**src/rtl/uart_tx_arb_pkg.sv**
```systemverilog
// Shared types and constants for the UART TX line arbiter.
package uart_tx_arb_pkg;

    typedef enum logic [1:0] {
        StIdle,
        StPfxId,
        StPfxSep,
        StStream
    } arb_state_e;

    localparam logic [7:0] ASCII_LF    = 8'h0A;
    localparam logic [7:0] ASCII_COLON = 8'h3A;
    localparam logic [7:0] ASCII_ZERO  = 8'h30;

    // Requester id width; a single requester still needs one bit.
    function automatic int unsigned id_width(input int unsigned num_req);
        return (num_req > 1) ? $clog2(num_req) : 1;
    endfunction

endpackage

```
**src/rtl/uart_tx_rr_pick.sv**
```systemverilog
// Combinational round-robin picker: first valid index at or after rr_ptr_i, wrapping.
module uart_tx_rr_pick
    import uart_tx_arb_pkg::*;
#(
    parameter int unsigned NUM_REQ = 2
) (
    input  logic [NUM_REQ-1:0]               valid_i,
    input  logic [id_width(NUM_REQ)-1:0]     rr_ptr_i,
    output logic [id_width(NUM_REQ)-1:0]     idx_o,
    output logic                             any_o
);

    localparam int unsigned IdW = id_width(NUM_REQ);

    logic [NUM_REQ-1:0] rot;
    int unsigned        sum;

    always_comb begin
        // rot[k] is the valid bit of requester (rr_ptr + k) mod NUM_REQ.
        rot   = NUM_REQ'({valid_i, valid_i} >> rr_ptr_i);
        sum   = 0;
        idx_o = '0;
        any_o = 1'b0;
        for (int unsigned k = 0; k < NUM_REQ; k++) begin
            if (!any_o && rot[k]) begin
                any_o = 1'b1;
                sum   = 32'(rr_ptr_i) + k;
                idx_o = IdW'((sum >= NUM_REQ) ? (sum - NUM_REQ) : sum);
            end
        end
    end

endmodule

```
**src/rtl/uart_tx_line_arbiter.sv**
```systemverilog
// Line-atomic arbiter sharing one UART TX FIFO write port among several byte streams,
// optionally tagging each granted line with an "<id>:" prefix.
module uart_tx_line_arbiter
    import uart_tx_arb_pkg::*;
#(
    parameter int unsigned NUM_REQ      = 2,
    parameter bit          PREFIX_EN    = 1'b1,
    parameter int unsigned LOCK_TIMEOUT = 1024
) (
    input  logic                          sysclk_i,
    input  logic                          rst_i,
    input  logic [NUM_REQ-1:0]            req_valid_i,
    input  logic [NUM_REQ*8-1:0]          req_data_i,
    output logic [NUM_REQ-1:0]            req_ready_o,
    input  logic                          fifo_full_i,
    output logic                          fifo_wr_o,
    output logic [7:0]                    fifo_wdata_o,
    output logic                          busy_o,
    output logic [id_width(NUM_REQ)-1:0]  owner_o,
    output logic                          timeout_o
);

    localparam int unsigned IdW       = id_width(NUM_REQ);
    localparam bit          TimeoutEn = (LOCK_TIMEOUT != 0);
    localparam int unsigned CntW      = TimeoutEn ? $clog2(LOCK_TIMEOUT + 1) : 1;
    localparam logic [CntW-1:0] CntLast = TimeoutEn ? CntW'(LOCK_TIMEOUT - 1) : '0;
    localparam logic [IdW-1:0]  LastId  = IdW'(NUM_REQ - 1);

    arb_state_e      state_q;
    logic [IdW-1:0]  owner_q;
    logic [IdW-1:0]  rr_ptr_q;
    logic [CntW-1:0] idle_cnt_q;
    logic            timeout_q;

    logic [IdW-1:0]  rr_next;
    logic [IdW-1:0]  pick_idx;
    logic            pick_any;
    logic            owner_valid;
    logic [7:0]      owner_byte;
    logic            accept;
    logic            lf_accept;
    logic            idle_tick;
    logic            timeout_hit;
    logic [7:0]      req_byte [NUM_REQ];

    for (genvar g = 0; g < NUM_REQ; g++) begin : g_unpack
        assign req_byte[g] = req_data_i[8*g +: 8];
    end

    uart_tx_rr_pick #(
        .NUM_REQ (NUM_REQ)
    ) u_rr_pick (
        .valid_i  (req_valid_i),
        .rr_ptr_i (rr_ptr_q),
        .idx_o    (pick_idx),
        .any_o    (pick_any)
    );

    always_comb begin
        owner_valid = req_valid_i[owner_q];
        owner_byte  = req_byte[owner_q];
        accept      = (state_q == StStream) && owner_valid && !fifo_full_i;
        lf_accept   = accept && (owner_byte == ASCII_LF);
        // A full FIFO stalls the idle counter, so back-pressure never forces a release.
        idle_tick   = (state_q == StStream) && !owner_valid && !fifo_full_i;
        timeout_hit = TimeoutEn && idle_tick && (idle_cnt_q == CntLast);
        rr_next     = (owner_q == LastId) ? '0 : owner_q + IdW'(1);
    end

    always_comb begin
        req_ready_o  = '0;
        fifo_wr_o    = 1'b0;
        fifo_wdata_o = 8'h00;
        unique case (state_q)
            StPfxId: begin
                if (!fifo_full_i) begin
                    fifo_wr_o    = 1'b1;
                    fifo_wdata_o = ASCII_ZERO + 8'(owner_q);
                end
            end
            StPfxSep: begin
                if (!fifo_full_i) begin
                    fifo_wr_o    = 1'b1;
                    fifo_wdata_o = ASCII_COLON;
                end
            end
            StStream: begin
                req_ready_o[owner_q] = !fifo_full_i;
                if (accept) begin
                    fifo_wr_o    = 1'b1;
                    fifo_wdata_o = owner_byte;
                end
            end
            default: ;
        endcase
    end

    always_ff @(posedge sysclk_i or posedge rst_i) begin
        if (rst_i) begin
            state_q    <= StIdle;
            owner_q    <= '0;
            rr_ptr_q   <= '0;
            idle_cnt_q <= '0;
            timeout_q  <= 1'b0;
        end else begin
            timeout_q <= 1'b0;
            unique case (state_q)
                StIdle: begin
                    if (pick_any) begin
                        owner_q    <= pick_idx;
                        idle_cnt_q <= '0;
                        state_q    <= PREFIX_EN ? StPfxId : StStream;
                    end
                end
                StPfxId: begin
                    if (!fifo_full_i) begin
                        state_q <= StPfxSep;
                    end
                end
                StPfxSep: begin
                    if (!fifo_full_i) begin
                        idle_cnt_q <= '0;
                        state_q    <= StStream;
                    end
                end
                StStream: begin
                    if (accept) begin
                        idle_cnt_q <= '0;
                        if (lf_accept) begin
                            rr_ptr_q <= rr_next;
                            state_q  <= StIdle;
                        end
                    end else if (timeout_hit) begin
                        idle_cnt_q <= '0;
                        rr_ptr_q   <= rr_next;
                        timeout_q  <= 1'b1;
                        state_q    <= StIdle;
                    end else if (TimeoutEn && idle_tick && (idle_cnt_q != {CntW{1'b1}})) begin
                        idle_cnt_q <= idle_cnt_q + CntW'(1);
                    end
                end
                default: state_q <= StIdle;
            endcase
        end
    end

    assign busy_o    = (state_q != StIdle);
    assign owner_o   = owner_q;
    assign timeout_o = timeout_q;

endmodule

```
**config.mk**
```make
export PLATFORM = ihp-sg13g2
export DESIGN_NAME = uart_tx_line_arbiter
export DESIGN_NICKNAME = d
export VERILOG_FILES = /design/src/rtl/uart_tx_arb_pkg.sv /design/src/rtl/uart_tx_rr_pick.sv /design/src/rtl/uart_tx_line_arbiter.sv
export SDC_FILE = /design/constraint.sdc
export NUM_CORES = 1
export LEC_CHECK = 0
export BUFFER_PORTS_ARGS = -buffer_cell sg13g2_buf_4
export CORE_UTILIZATION = 45
export DETAILED_ROUTE_END_ITERATION = 10
export HOLD_SLACK_MARGIN = 0.15
export PLACE_DENSITY = 0.69
export SYNTH_ARGS = -nofsm -noshare
export SYNTH_HDL_FRONTEND = slang
export SYNTH_SLANG_ARGS = --single-unit
```
**constraint.sdc**
```tcl
create_clock -name sysclk_i -period 1.5 [get_ports sysclk_i]
set_clock_uncertainty 0.1 [all_clocks]
set_input_delay 0.075 -clock sysclk_i [delete_from_list [all_inputs] [get_ports sysclk_i]]
set_output_delay 0.075 -clock sysclk_i [all_outputs]
set_load 0.05 [all_outputs]
```
* Yosys cells after proc, flatten, opt, wreduce, memory -nomap -nowiden
Index checks and enable logic that the tools add are counted.
** Word-level totals
- Logic and storage cells :: 94
- Register bits after elaboration :: 16
- Bits of input ports :: 21
** Operators by class
- Reduce and logical (&&, ||, !) cells :: 21
- Multiplexer cells :: 41
- Add/sub/neg operators :: 6
- $lt $le $gt $ge :: 5
- Bitwise operators :: 2
- Shift operators :: 1
- Equal/unequal tests :: 13
** Operator list (count)
- 11-bit two-way mux :: 5
- 11-bit one-hot mux with 3 select lines :: 1
- 8-bit two-way mux :: 4
- 8-bit one-hot mux with 3 select lines :: 1
- 1-bit two-way mux :: 18
- 2-bit two-way mux :: 7
- 11-bit by 1-bit adder with 11-bit output, second input constant :: 1
- 11-bit by 10-bit equality test with 1-bit output, second input constant :: 1
- 11-bit != test, second input constant :: 1
- 1-bit logical AND :: 9
- 8-bit by 4-bit equality test with 1-bit output, second input constant :: 1
- 2-bit one-hot mux with 4 select lines :: 1
- 6-bit by 1-bit adder with 7-bit output, first input constant :: 1
- 7-bit two-way mux :: 1
- 6-bit two-way mux :: 1
- 2-bit != test, second input constant :: 3
- 3-bit != test, second input constant :: 2
- 5-bit AND reduction :: 1
- 2-bit equality test, second input constant :: 2
- 2-bit greater-or-equal comparator, second input constant :: 2
- 4-bit by 3-bit != test with 1-bit output, second input constant :: 1
- 4-bit AND reduction :: 1
- 2-bit nonzero test :: 2
- 4-bit by 1-bit >> shifter with 2-bit output :: 1
- other kinds (18) :: 21

* Longest topological paths before layout
Gate-level depths: netlist (run 1).
- Depth after elaboration :: 10
- Gate-level depth with buffers :: 6

* By module
A second synthesis (run 1) with hierarchy kept.
** Second synthesis, totals
- Cells, all modules :: 151
- Area, all modules :: 2073.7 µm²
** Modules (own cells, without submodules)
- uart_tx_line_arbiter :: seq. area each 783.8 µm², cells each 148, instances 1, area each 2046.5 µm²
- uart_tx_rr_pick :: seq. area each 0.0 µm², cells each 3, instances 1, area each 27.2 µm²

* Worst setup path after synthesis (run 1)
No wires, ideal clock.
- Kind :: flip-flop to flip-flop
- Start point :: register owner_q (netlist: owner_o)
- End point :: register idle_cnt_q[9]
- Data required time :: 1.283 ns
- Stages on the path, launching flop included :: 7
- Setup time :: 0.117 ns
- Buffers on the path :: 1
- Setup slack :: 0.000 ns
- Arrival :: 1.283 ns
- Cell sequence :: dfrbpq_1 > buf_8 > mux2_2 > nor4_2 > nand4_1 > mux2_1 > and2_1
** On the way
- Word-level cells in the longest chain between the ends :: 9
** RTL lines
- start: declaration :: line uart_tx_line_arbiter.sv:30 : logic [IdW-1:0] owner_q;
- start signal: assignment :: line uart_tx_line_arbiter.sv:110 : owner_q <= pick_idx;
- 1-bit two-way mux (not written as such) * (2 in series) :: line uart_tx_line_arbiter.sv:60 : owner_valid = req_valid_i[owner_q];
- 1-bit zero test :: line uart_tx_line_arbiter.sv:65 : idle_tick = (state_q == StStream) && !owner_valid && !fifo_full_i;
- 1-bit logical AND (2 in series) :: line uart_tx_line_arbiter.sv:65
- 1-bit logical AND :: line uart_tx_line_arbiter.sv:66 : timeout_hit = TimeoutEn && idle_tick && (idle_cnt_q == CntLast);
- 11-bit two-way mux :: line uart_tx_line_arbiter.sv:133 : end else if (timeout_hit) begin
- 11-bit two-way mux :: line uart_tx_line_arbiter.sv:127 : if (accept) begin
- 11-bit one-hot mux with 3 select lines :: line uart_tx_line_arbiter.sv:107 : unique case (state_q)
- end signal: assignment :: line uart_tx_line_arbiter.sv:139 : idle_cnt_q <= idle_cnt_q + CntW'(1);
- end: declaration :: line uart_tx_line_arbiter.sv:32 : logic [CntW-1:0] idle_cnt_q;
Every way passes the cells marked *; elsewhere a longest branch is shown, timed or not. The select of a mux whose other input is x is not followed.
A chain may end at the register's enable or synchronous reset.

* Worst setup path in the final report (run 1)
- Start point :: input fifo_full_i
- End point :: output fifo_wdata_o[0]
** On the way
- Word-level cells in the longest chain between the ends :: 4
** RTL lines
- start: declaration :: line uart_tx_line_arbiter.sv:15 : input logic fifo_full_i,
- 1-bit zero test
- 1-bit logical AND :: line uart_tx_line_arbiter.sv:62 : accept = (state_q == StStream) && owner_valid && !fifo_full_i;
- 8-bit two-way mux :: line uart_tx_line_arbiter.sv:89 : if (accept) begin
- 8-bit one-hot mux with 3 select lines * :: line uart_tx_line_arbiter.sv:74 : unique case (state_q)
- end: declaration :: line uart_tx_line_arbiter.sv:17 : output logic [7:0] fifo_wdata_o,
Every way passes the cells marked *; elsewhere a longest branch is shown, timed or not.

==> impl_metrics.csv, run 1 <==
group,metric,value,unit
logic_synthesis,synth_simple_gate_area_share,36.1,%
sta,fin_crit,1420,ps
worst_setup_path,startpoint_type,"primary input",
placement,portBuffers,34,
logic_synthesis,synth_comb_area_leader,"simple AND/OR/NAND/NOR gates",
logic_synthesis,synth_seq_cells,16,
detailed_routing,first_pass_iters,4,
layout,area_delta_synth_final,34.2,%
logic_synthesis,synth-compound-area-share,14.3,%
detailed_routing,routedWlPerCell,23.6,um
sta,max_freq,703,MHz
sta,slew_headroom,90.1,%
sta,period_share,94.8,%
layout,num_antenna_cells,0,
logic_synthesis,synth-xor-area-share,0,%
clocking,cts.clk_slew.worst_paths,50,ps
detailed_routing,wirelength,4.59,mm
power,power_density,441,mW/mm2
power,max-vdd-ir-drop,1.97,mV
layout,drive_above_1_share,23.7,%
global_route,grt_pass1_wl,7.45,mm
clocking,htree_num_levels,2,
floorplan,die_x,101,um
clocking,cts_tree,"done",
sta,setup_viol,0,
sta,rsz0062_at_grt,"false",
clocking,cts_max_path_buffers,2,
logic_synthesis,synth_nets,163,
detailed_routing,wl_metal4,135,um
logic_synthesis,yosysUniqueCellTypes,25,
flow_run,cap_violations,0,
power,power,1.16,mW
global_route,antenna_found_initial,0,
floorplan,die_y,101,um
logic_synthesis,synth.area.top_cells,"dfrbpq_1, a21oi_1, nand2_1, nor2_1, nand3_1",
clocking,cts_num_sinks,16,
worst_setup_path,cp-end-kind,"output port",
sta,drv_fanout,0,
detailed_routing,drc_errors,0,
global_route,overflow,0,
sta,fin_tns_setup,0,ps
detailed_routing,wl_metal3,1.81,mm
min_path,min-delay-path-class,"flop to flop",
detailed_routing,via_count,1173,
worst_setup_path,worstPathArrival,1250,ps
detailed_routing,ant_nets,0,
worst_setup_path,worstPathMaxFanout,5,
floorplan,dieArea,0.0102,mm2
detailed_routing,vias_per_cell,6.05,
logic_synthesis,yosysWarningCount,1,
clocking,clockRootBuffer,"buf_2",
logic_synthesis,post-synth-top-area-fraction,39.9,%
sta,tightest_slew,249,ps
placement,dpl.hpwl,3.72,mm
placement,place_congestion,0.490,
floorplan,pin_count,35,
outcome,status,"finished, final reports clean",
sta,finalHoldViolCount,0,
sta,whs,205,ps
worst_setup_path,critical_path_class,"primary input to output port",
clocking,numCtsBuffers,5,
layout,nNetsFinal,217,
global_route,grt_max_degree,9,
logic_synthesis,muxShareOfSynthArea,4.71,%
detailed_routing,top_layer_used,"Metal5",
logic_synthesis,syn_inst,142,
clocking,clk_latency,190,ps
floorplan,coreArea,0.00423,mm2
floorplan,start_util,46.5,%
global_route,first_global_vias,1201,
logic_synthesis,syn_avg_cell_area,13.9,um2
power,p_leak,117,nW
detailed_routing,metal2Wirelength,2.64,mm
floorplan,rows,17,
floorplan,nWellTaps,0,
logic_synthesis,ys_seq_area_share,39.9,%
logic_synthesis,syn_area,0.00197,mm2
sta,maxSlewViolCount,0,
detailed_routing,dr.first_iter.drc_count,57,
global_route,grtUsageTotal,6.58,%
worst_setup_path,cp.required,1320,ps
logic_synthesis,synth_top_area_cell,"dfrbpq_1",
flip-flops by register name (all words and copies together), names as in the netlist:
| register | cells |
|---|---|
| idle_cnt_q | 11 |
| owner_o | 1 |
| rr_ptr_q | 1 |
| state_q | 2 |
| timeout_o | 1 |
layout by cell type, fill, tap and decap left out, types with 2 or more instances in the layout:
master and instances:
buf_4 34, dfrbpq_1 16, nand2_1 14, nor2_1 14, a21oi_1 14, nand3_1 11
inv_1 10, and2_1 10, o21ai_1 9, buf_2 9, buf_1 8, nand4_1 7
nand2b_1 5, dlygate4sd3_1 5, nor4_1 4, mux2_1 4, or2_1 3, a22oi_1 3
and3_1 2, nand3b_1 2, nor2b_1 2, a21o_1 2
power by group:
group,switching [mW],internal [mW]
sequential,0.0355,0.647
combinational,0.181,0.140
clock,0.0946,0.0660
cells in the mapped netlist, drive strengths merged:
| cell type | count |
|---|---|
| nand2b | 5 |
| a21o | 2 |
| nor4 | 5 |
| and3 | 2 |
| a22oi | 3 |
| and4 | 1 |
| nor3 | 1 |
| nand4 | 7 |
| a21oi | 14 |
| inv | 10 |
| nand2 | 14 |
| a221oi | 1 |
| nand3b | 2 |
| dfrbpq | 16 |
| mux2 | 5 |
| and2 | 10 |
| nor2b | 3 |
| or2 | 3 |
| o21ai | 9 |
| nand3 | 11 |
| nor2 | 14 |
| buf | 4 |
worst max-delay path: stages:
cell           delay [ps]
dlygate4sd3_1         360
buf_4                  80
nand3b_1              150
buf_1                 110
nor2b_2                90
a21oi_1                80
nand2b_1               90
o21ai_1                50
buf_4                 150
repair_timing:
item	CTS	global route
setup buffers	2	1
pin swaps	1	0
gates resized for setup	0	5
endpoints found under the hold margin	9	0
setup endpoints to repair	5	6
hold buffers	5	0
path summary, 6_finish.rpt:
kind | startpoint | end | slack (ps) | cells after the start
worst min register to register | idle_cnt_q[10] | idle_cnt_q[10] | 200 | 1
worst max register to register | state_q[0] | idle_cnt_q[7] | 130 | 7
worst min-delay path | idle_cnt_q[10] | idle_cnt_q[10] | 200 | 1
worst max-delay path | fifo_full_i | fifo_wdata_o[0] | 80 | 9
max in group asynchronous | rst_i | rr_ptr_q | 510 | 4
min in group asynchronous | rst_i | idle_cnt_q[3] | 490 | 3
through the flow:
step / util [%] / setup slack (ps) / cell area [um2] / cells
3_3_place_gp: 58.7 / 124 / 2480 / 181
6_report: 62.5 / 78.2 / 2640 / 194
2_1_floorplan: - / 0.241 / 1970 / 142
5_1_grt: 62.5 / 14.8 / 2640 / 194
4_1_cts: 62.0 / 16.2 / 2620 / 193
3_5_place_dp: 58.7 / 74.5 / 2480 / 181
layer usage:
metal | vias up | GRT usage (%)
Metal5 | - | 0
Metal4 | 2 | 0
Metal3 | 32 | 9.57
Metal2 | 522 | 17.9
Metal1 | 617 | -
kinds of logic (layout without fill, tap and decap cells):
kind of cell	Yosys count	after routing
simple gates	78	78
flops	16	16
mux	5	5
compound gates	29	29
buf+inv	14	66
cell type report:
class	count	area (um2)
flip-flops and latches	16	784
clock buffers	5	45.4
fillers	225	1590
repair buffers	51	670
inverters	10	54.4
multi-input cells	112	1090
No activity file was read; power rests on OpenSTA's default activity.
==> run 2, diff against run 1 <==
--- a/config.mk
+++ b/config.mk
@@ -5,11 +5,11 @@
 export SDC_FILE = /design/constraint.sdc
 export NUM_CORES = 1
 export LEC_CHECK = 0
-export BUFFER_PORTS_ARGS = -buffer_cell sg13g2_buf_4
 export CORE_UTILIZATION = 45
 export DETAILED_ROUTE_END_ITERATION = 10
+export DONT_BUFFER_PORTS = 1
 export HOLD_SLACK_MARGIN = 0.15
-export PLACE_DENSITY = 0.69
+export PLACE_DENSITY = 0.6
 export SYNTH_ARGS = -nofsm -noshare
 export SYNTH_HDL_FRONTEND = slang
 export SYNTH_SLANG_ARGS = --single-unit
==> run 2 against run 1 <==
Against the previous run:
- final cell count is 12% lower
- global-route usage is 0.82 points lower
- critical path depth down 2
- non-clock buffer count fell by 24
- first-iteration DRC count up 65%
- maximum frequency rose by 1.5%
- utilization is 9.2 points lower
- via count shrank 5.4%
- worst setup slack gained 21 ps
- critical endpoint unchanged
- largest cell class unchanged
- highest routed layer is now Metal4
==> impl_metrics.csv, run 2 (synthesized netlist as in run 1, its figures left out) <==
group,metric,value,unit
worst_setup_path,worstPathMaxFanout,7,
sta,setup_viol,0,
layout,fillers,241,
worst_setup_path,cp_slowest_stage_delay,370,ps
layout,seqCellArea,786,um2
worst_setup_path,worstPathArrival,1230,ps
sta,maxSlewViolCount,0,
layout,multi_input_area,0.00109,mm2
power,switching_share,26.4,%
clocking,cts_tree,"done",
sta,fin_crit,1400,ps
clocking,cts_max_path_buffers,2,
min_path,hold_start,"req_data_i[3]",
worst_setup_path,cp.depth,7,
worst_setup_path,cp_top_family,"buffers and inverters",
placement,dpl.hpwl,3.25,mm
power,p_leak,135,nW
layout,top_register,"idle_cnt_q",
power,power_density,488,mW/mm2
floorplan,coreArea,0.00423,mm2
worst_setup_path,setup.worst_path.start,"req_valid_i[0]",
worst_setup_path,r2r_start,"state_q[1]",
floorplan,die_x,101,um
sta,rsz0062_at_grt,"true",
detailed_routing,ant_nets,0,
power,clockPowerShare,14.1,%
sta,max_freq,714,MHz
floorplan,die_y,101,um
sta,fin_tns_setup,0,ps
detailed_routing,first_pass_iters,4,
layout,reg_top3,"idle_cnt_q x11, state_q x2",
floorplan,dieArea,0.0102,mm2
floorplan,start_util,46.5,%
power,pwr-share-comb,23.7,%
detailed_routing,dr.first_iter.drc_count,94,
layout,nNetsFinal,193,
global_route,grtUsageTotal,5.76,%
layout,num_antenna_cells,0,
global_route,grt_pass1_wl,6.57,mm
power,power,1.10,mW
layout,area_delta_synth_final,14.4,%
detailed_routing,vias_per_cell,6.53,
worst_setup_path,startpoint_type,"primary input",
worst_setup_path,cp_num_buf_inv,2,
global_route,first_global_vias,1120,
detailed_routing,wl_metal3,1.95,mm
placement,place_congestion,0.580,
sta,drv_fanout,0,
worst_setup_path,cp-end-kind,"output port",
clocking,numCtsBuffers,5,
layout,drive_above_1_share,10.0,%
placement,portBuffers,0,
min_path,min-delay-path-class,"primary input to flop",
min_path,hold_depth,4,
worst_setup_path,cp.required,1320,ps
power,power.net_switching,290,uW
power,max-vdd-ir-drop,2.34,mV
sta,tightest_slew,239,ps
outcome,status,"finished, final reports clean",
clocking,cts_num_sinks,16,
worst_setup_path,cp_cell_sequence,"dlygate4sd3_1, mux2_2, nor2b_1, a21oi_1, nand2b_1, o21ai_1, buf_8",
clocking,cts.clk_slew.worst_paths,40,ps
worst_setup_path,rr_worst_depth,5,
power,p_seq_share,62.2,%
global_route,antenna_found_initial,0,
sta,period_share,93.4,%
detailed_routing,via_count,1110,
global_route,overflow,0,
sta,slew_headroom,90.5,%
detailed_routing,top_layer_used,"Metal4",
worst_setup_path,crit_slowest_cell,"dlygate4sd3_1",
layout,final_common_cell,"dfrbpq_1",
layout,largest_reg_flops,11,
clocking,clk_latency,180,ps
global_route,grt_max_degree,9,
floorplan,rows,17,
detailed_routing,routedWlPerCell,23.3,um
sta,finalHoldViolCount,0,
flow_run,cap_violations,0,
clocking,htree_num_levels,2,
layout,final_cell_mix,"dfrbpq_1, nand2_1, nor2_1, a21oi_1, buf_1",
detailed_routing,wl_metal4,230,um
power,power.internal,808,uW
worst_setup_path,critical_path_class,"primary input to output port",
floorplan,pin_count,35,
floorplan,nWellTaps,0,
detailed_routing,drc_errors,0,
detailed_routing,wirelength,3.97,mm
detailed_routing,metal2Wirelength,1.79,mm
clocking,clockRootBuffer,"buf_2",
-- run 2: power by group through the flow --
stage          Combinational, mW  Clock, mW  Sequential [mW]
2_1_floorplan              0.189          0            0.690
3_3_place_gp               0.243          0            0.689
3_5_place_dp               0.246          0            0.691
4_1_cts                    0.262      0.161            0.682
5_1_grt                    0.285      0.180            0.687
6_report                   0.261      0.155            0.683
-- run 2: path summary, 6_finish.rpt --
path	slack, ps	to
worst max-delay path	100	fifo_wdata_o[0]
worst min-delay path	160	state_q[1]
worst max register to register	150	owner_o
worst min register to register	200	idle_cnt_q[10]
max in group asynchronous	640	idle_cnt_q[7]
min in group asynchronous	340	idle_cnt_q[9]
-- run 2: what timing repair did --
| action | in CTS | in global routing |
|---|---|---|
| pin swaps | 1 | 1 |
| setup endpoints to repair | 1 | 2 |
| setup buffers | 2 | 0 |
| hold endpoints to repair | 7 | 0 |
| resized for setup | 0 | 3 |
| hold buffers | 5 | 0 |
-- run 2: area by class of cell --
| cell class | count | share of cell area (%) |
|---|---|---|
| multi-input cells | 112 | 48.6 |
| clock buffers | 5 | 2.02 |
| flip-flops and latches | 16 | 34.9 |
| repair buffers | 27 | 12.0 |
| inverters | 10 | 2.42 |
-- run 2: routing by layer --
| layer | global-route usage [%] | up-vias |
|---|---|---|
| Metal1 | - | 569 |
| Metal2 | 13.9 | 498 |
| Metal3 | 9.44 | 43 |
| Metal4 | 0.284 | 0 |
| Metal5 | 0 | - |
-- run 2: worst min-delay path, stage by stage --
cell and delay, ps:
nand3_1 30, a221oi_1 60, or2_1 130, nor2_1 70
-- run 2: stage by stage --
step                      cell area, um2  hold WS [ps]  util (%)  setup WS (ps)  cells
after CTS                           2240           150      52.9            104    170
final                               2250           159      53.2           99.6    170
after floorplan                     1970          53.7         -          0.241    142
after global routing                2250           165      53.2         -0.930    170
after detailed placement            2090          63.6      49.5            137    158
after global placement              2090          62.4      49.5            128    158
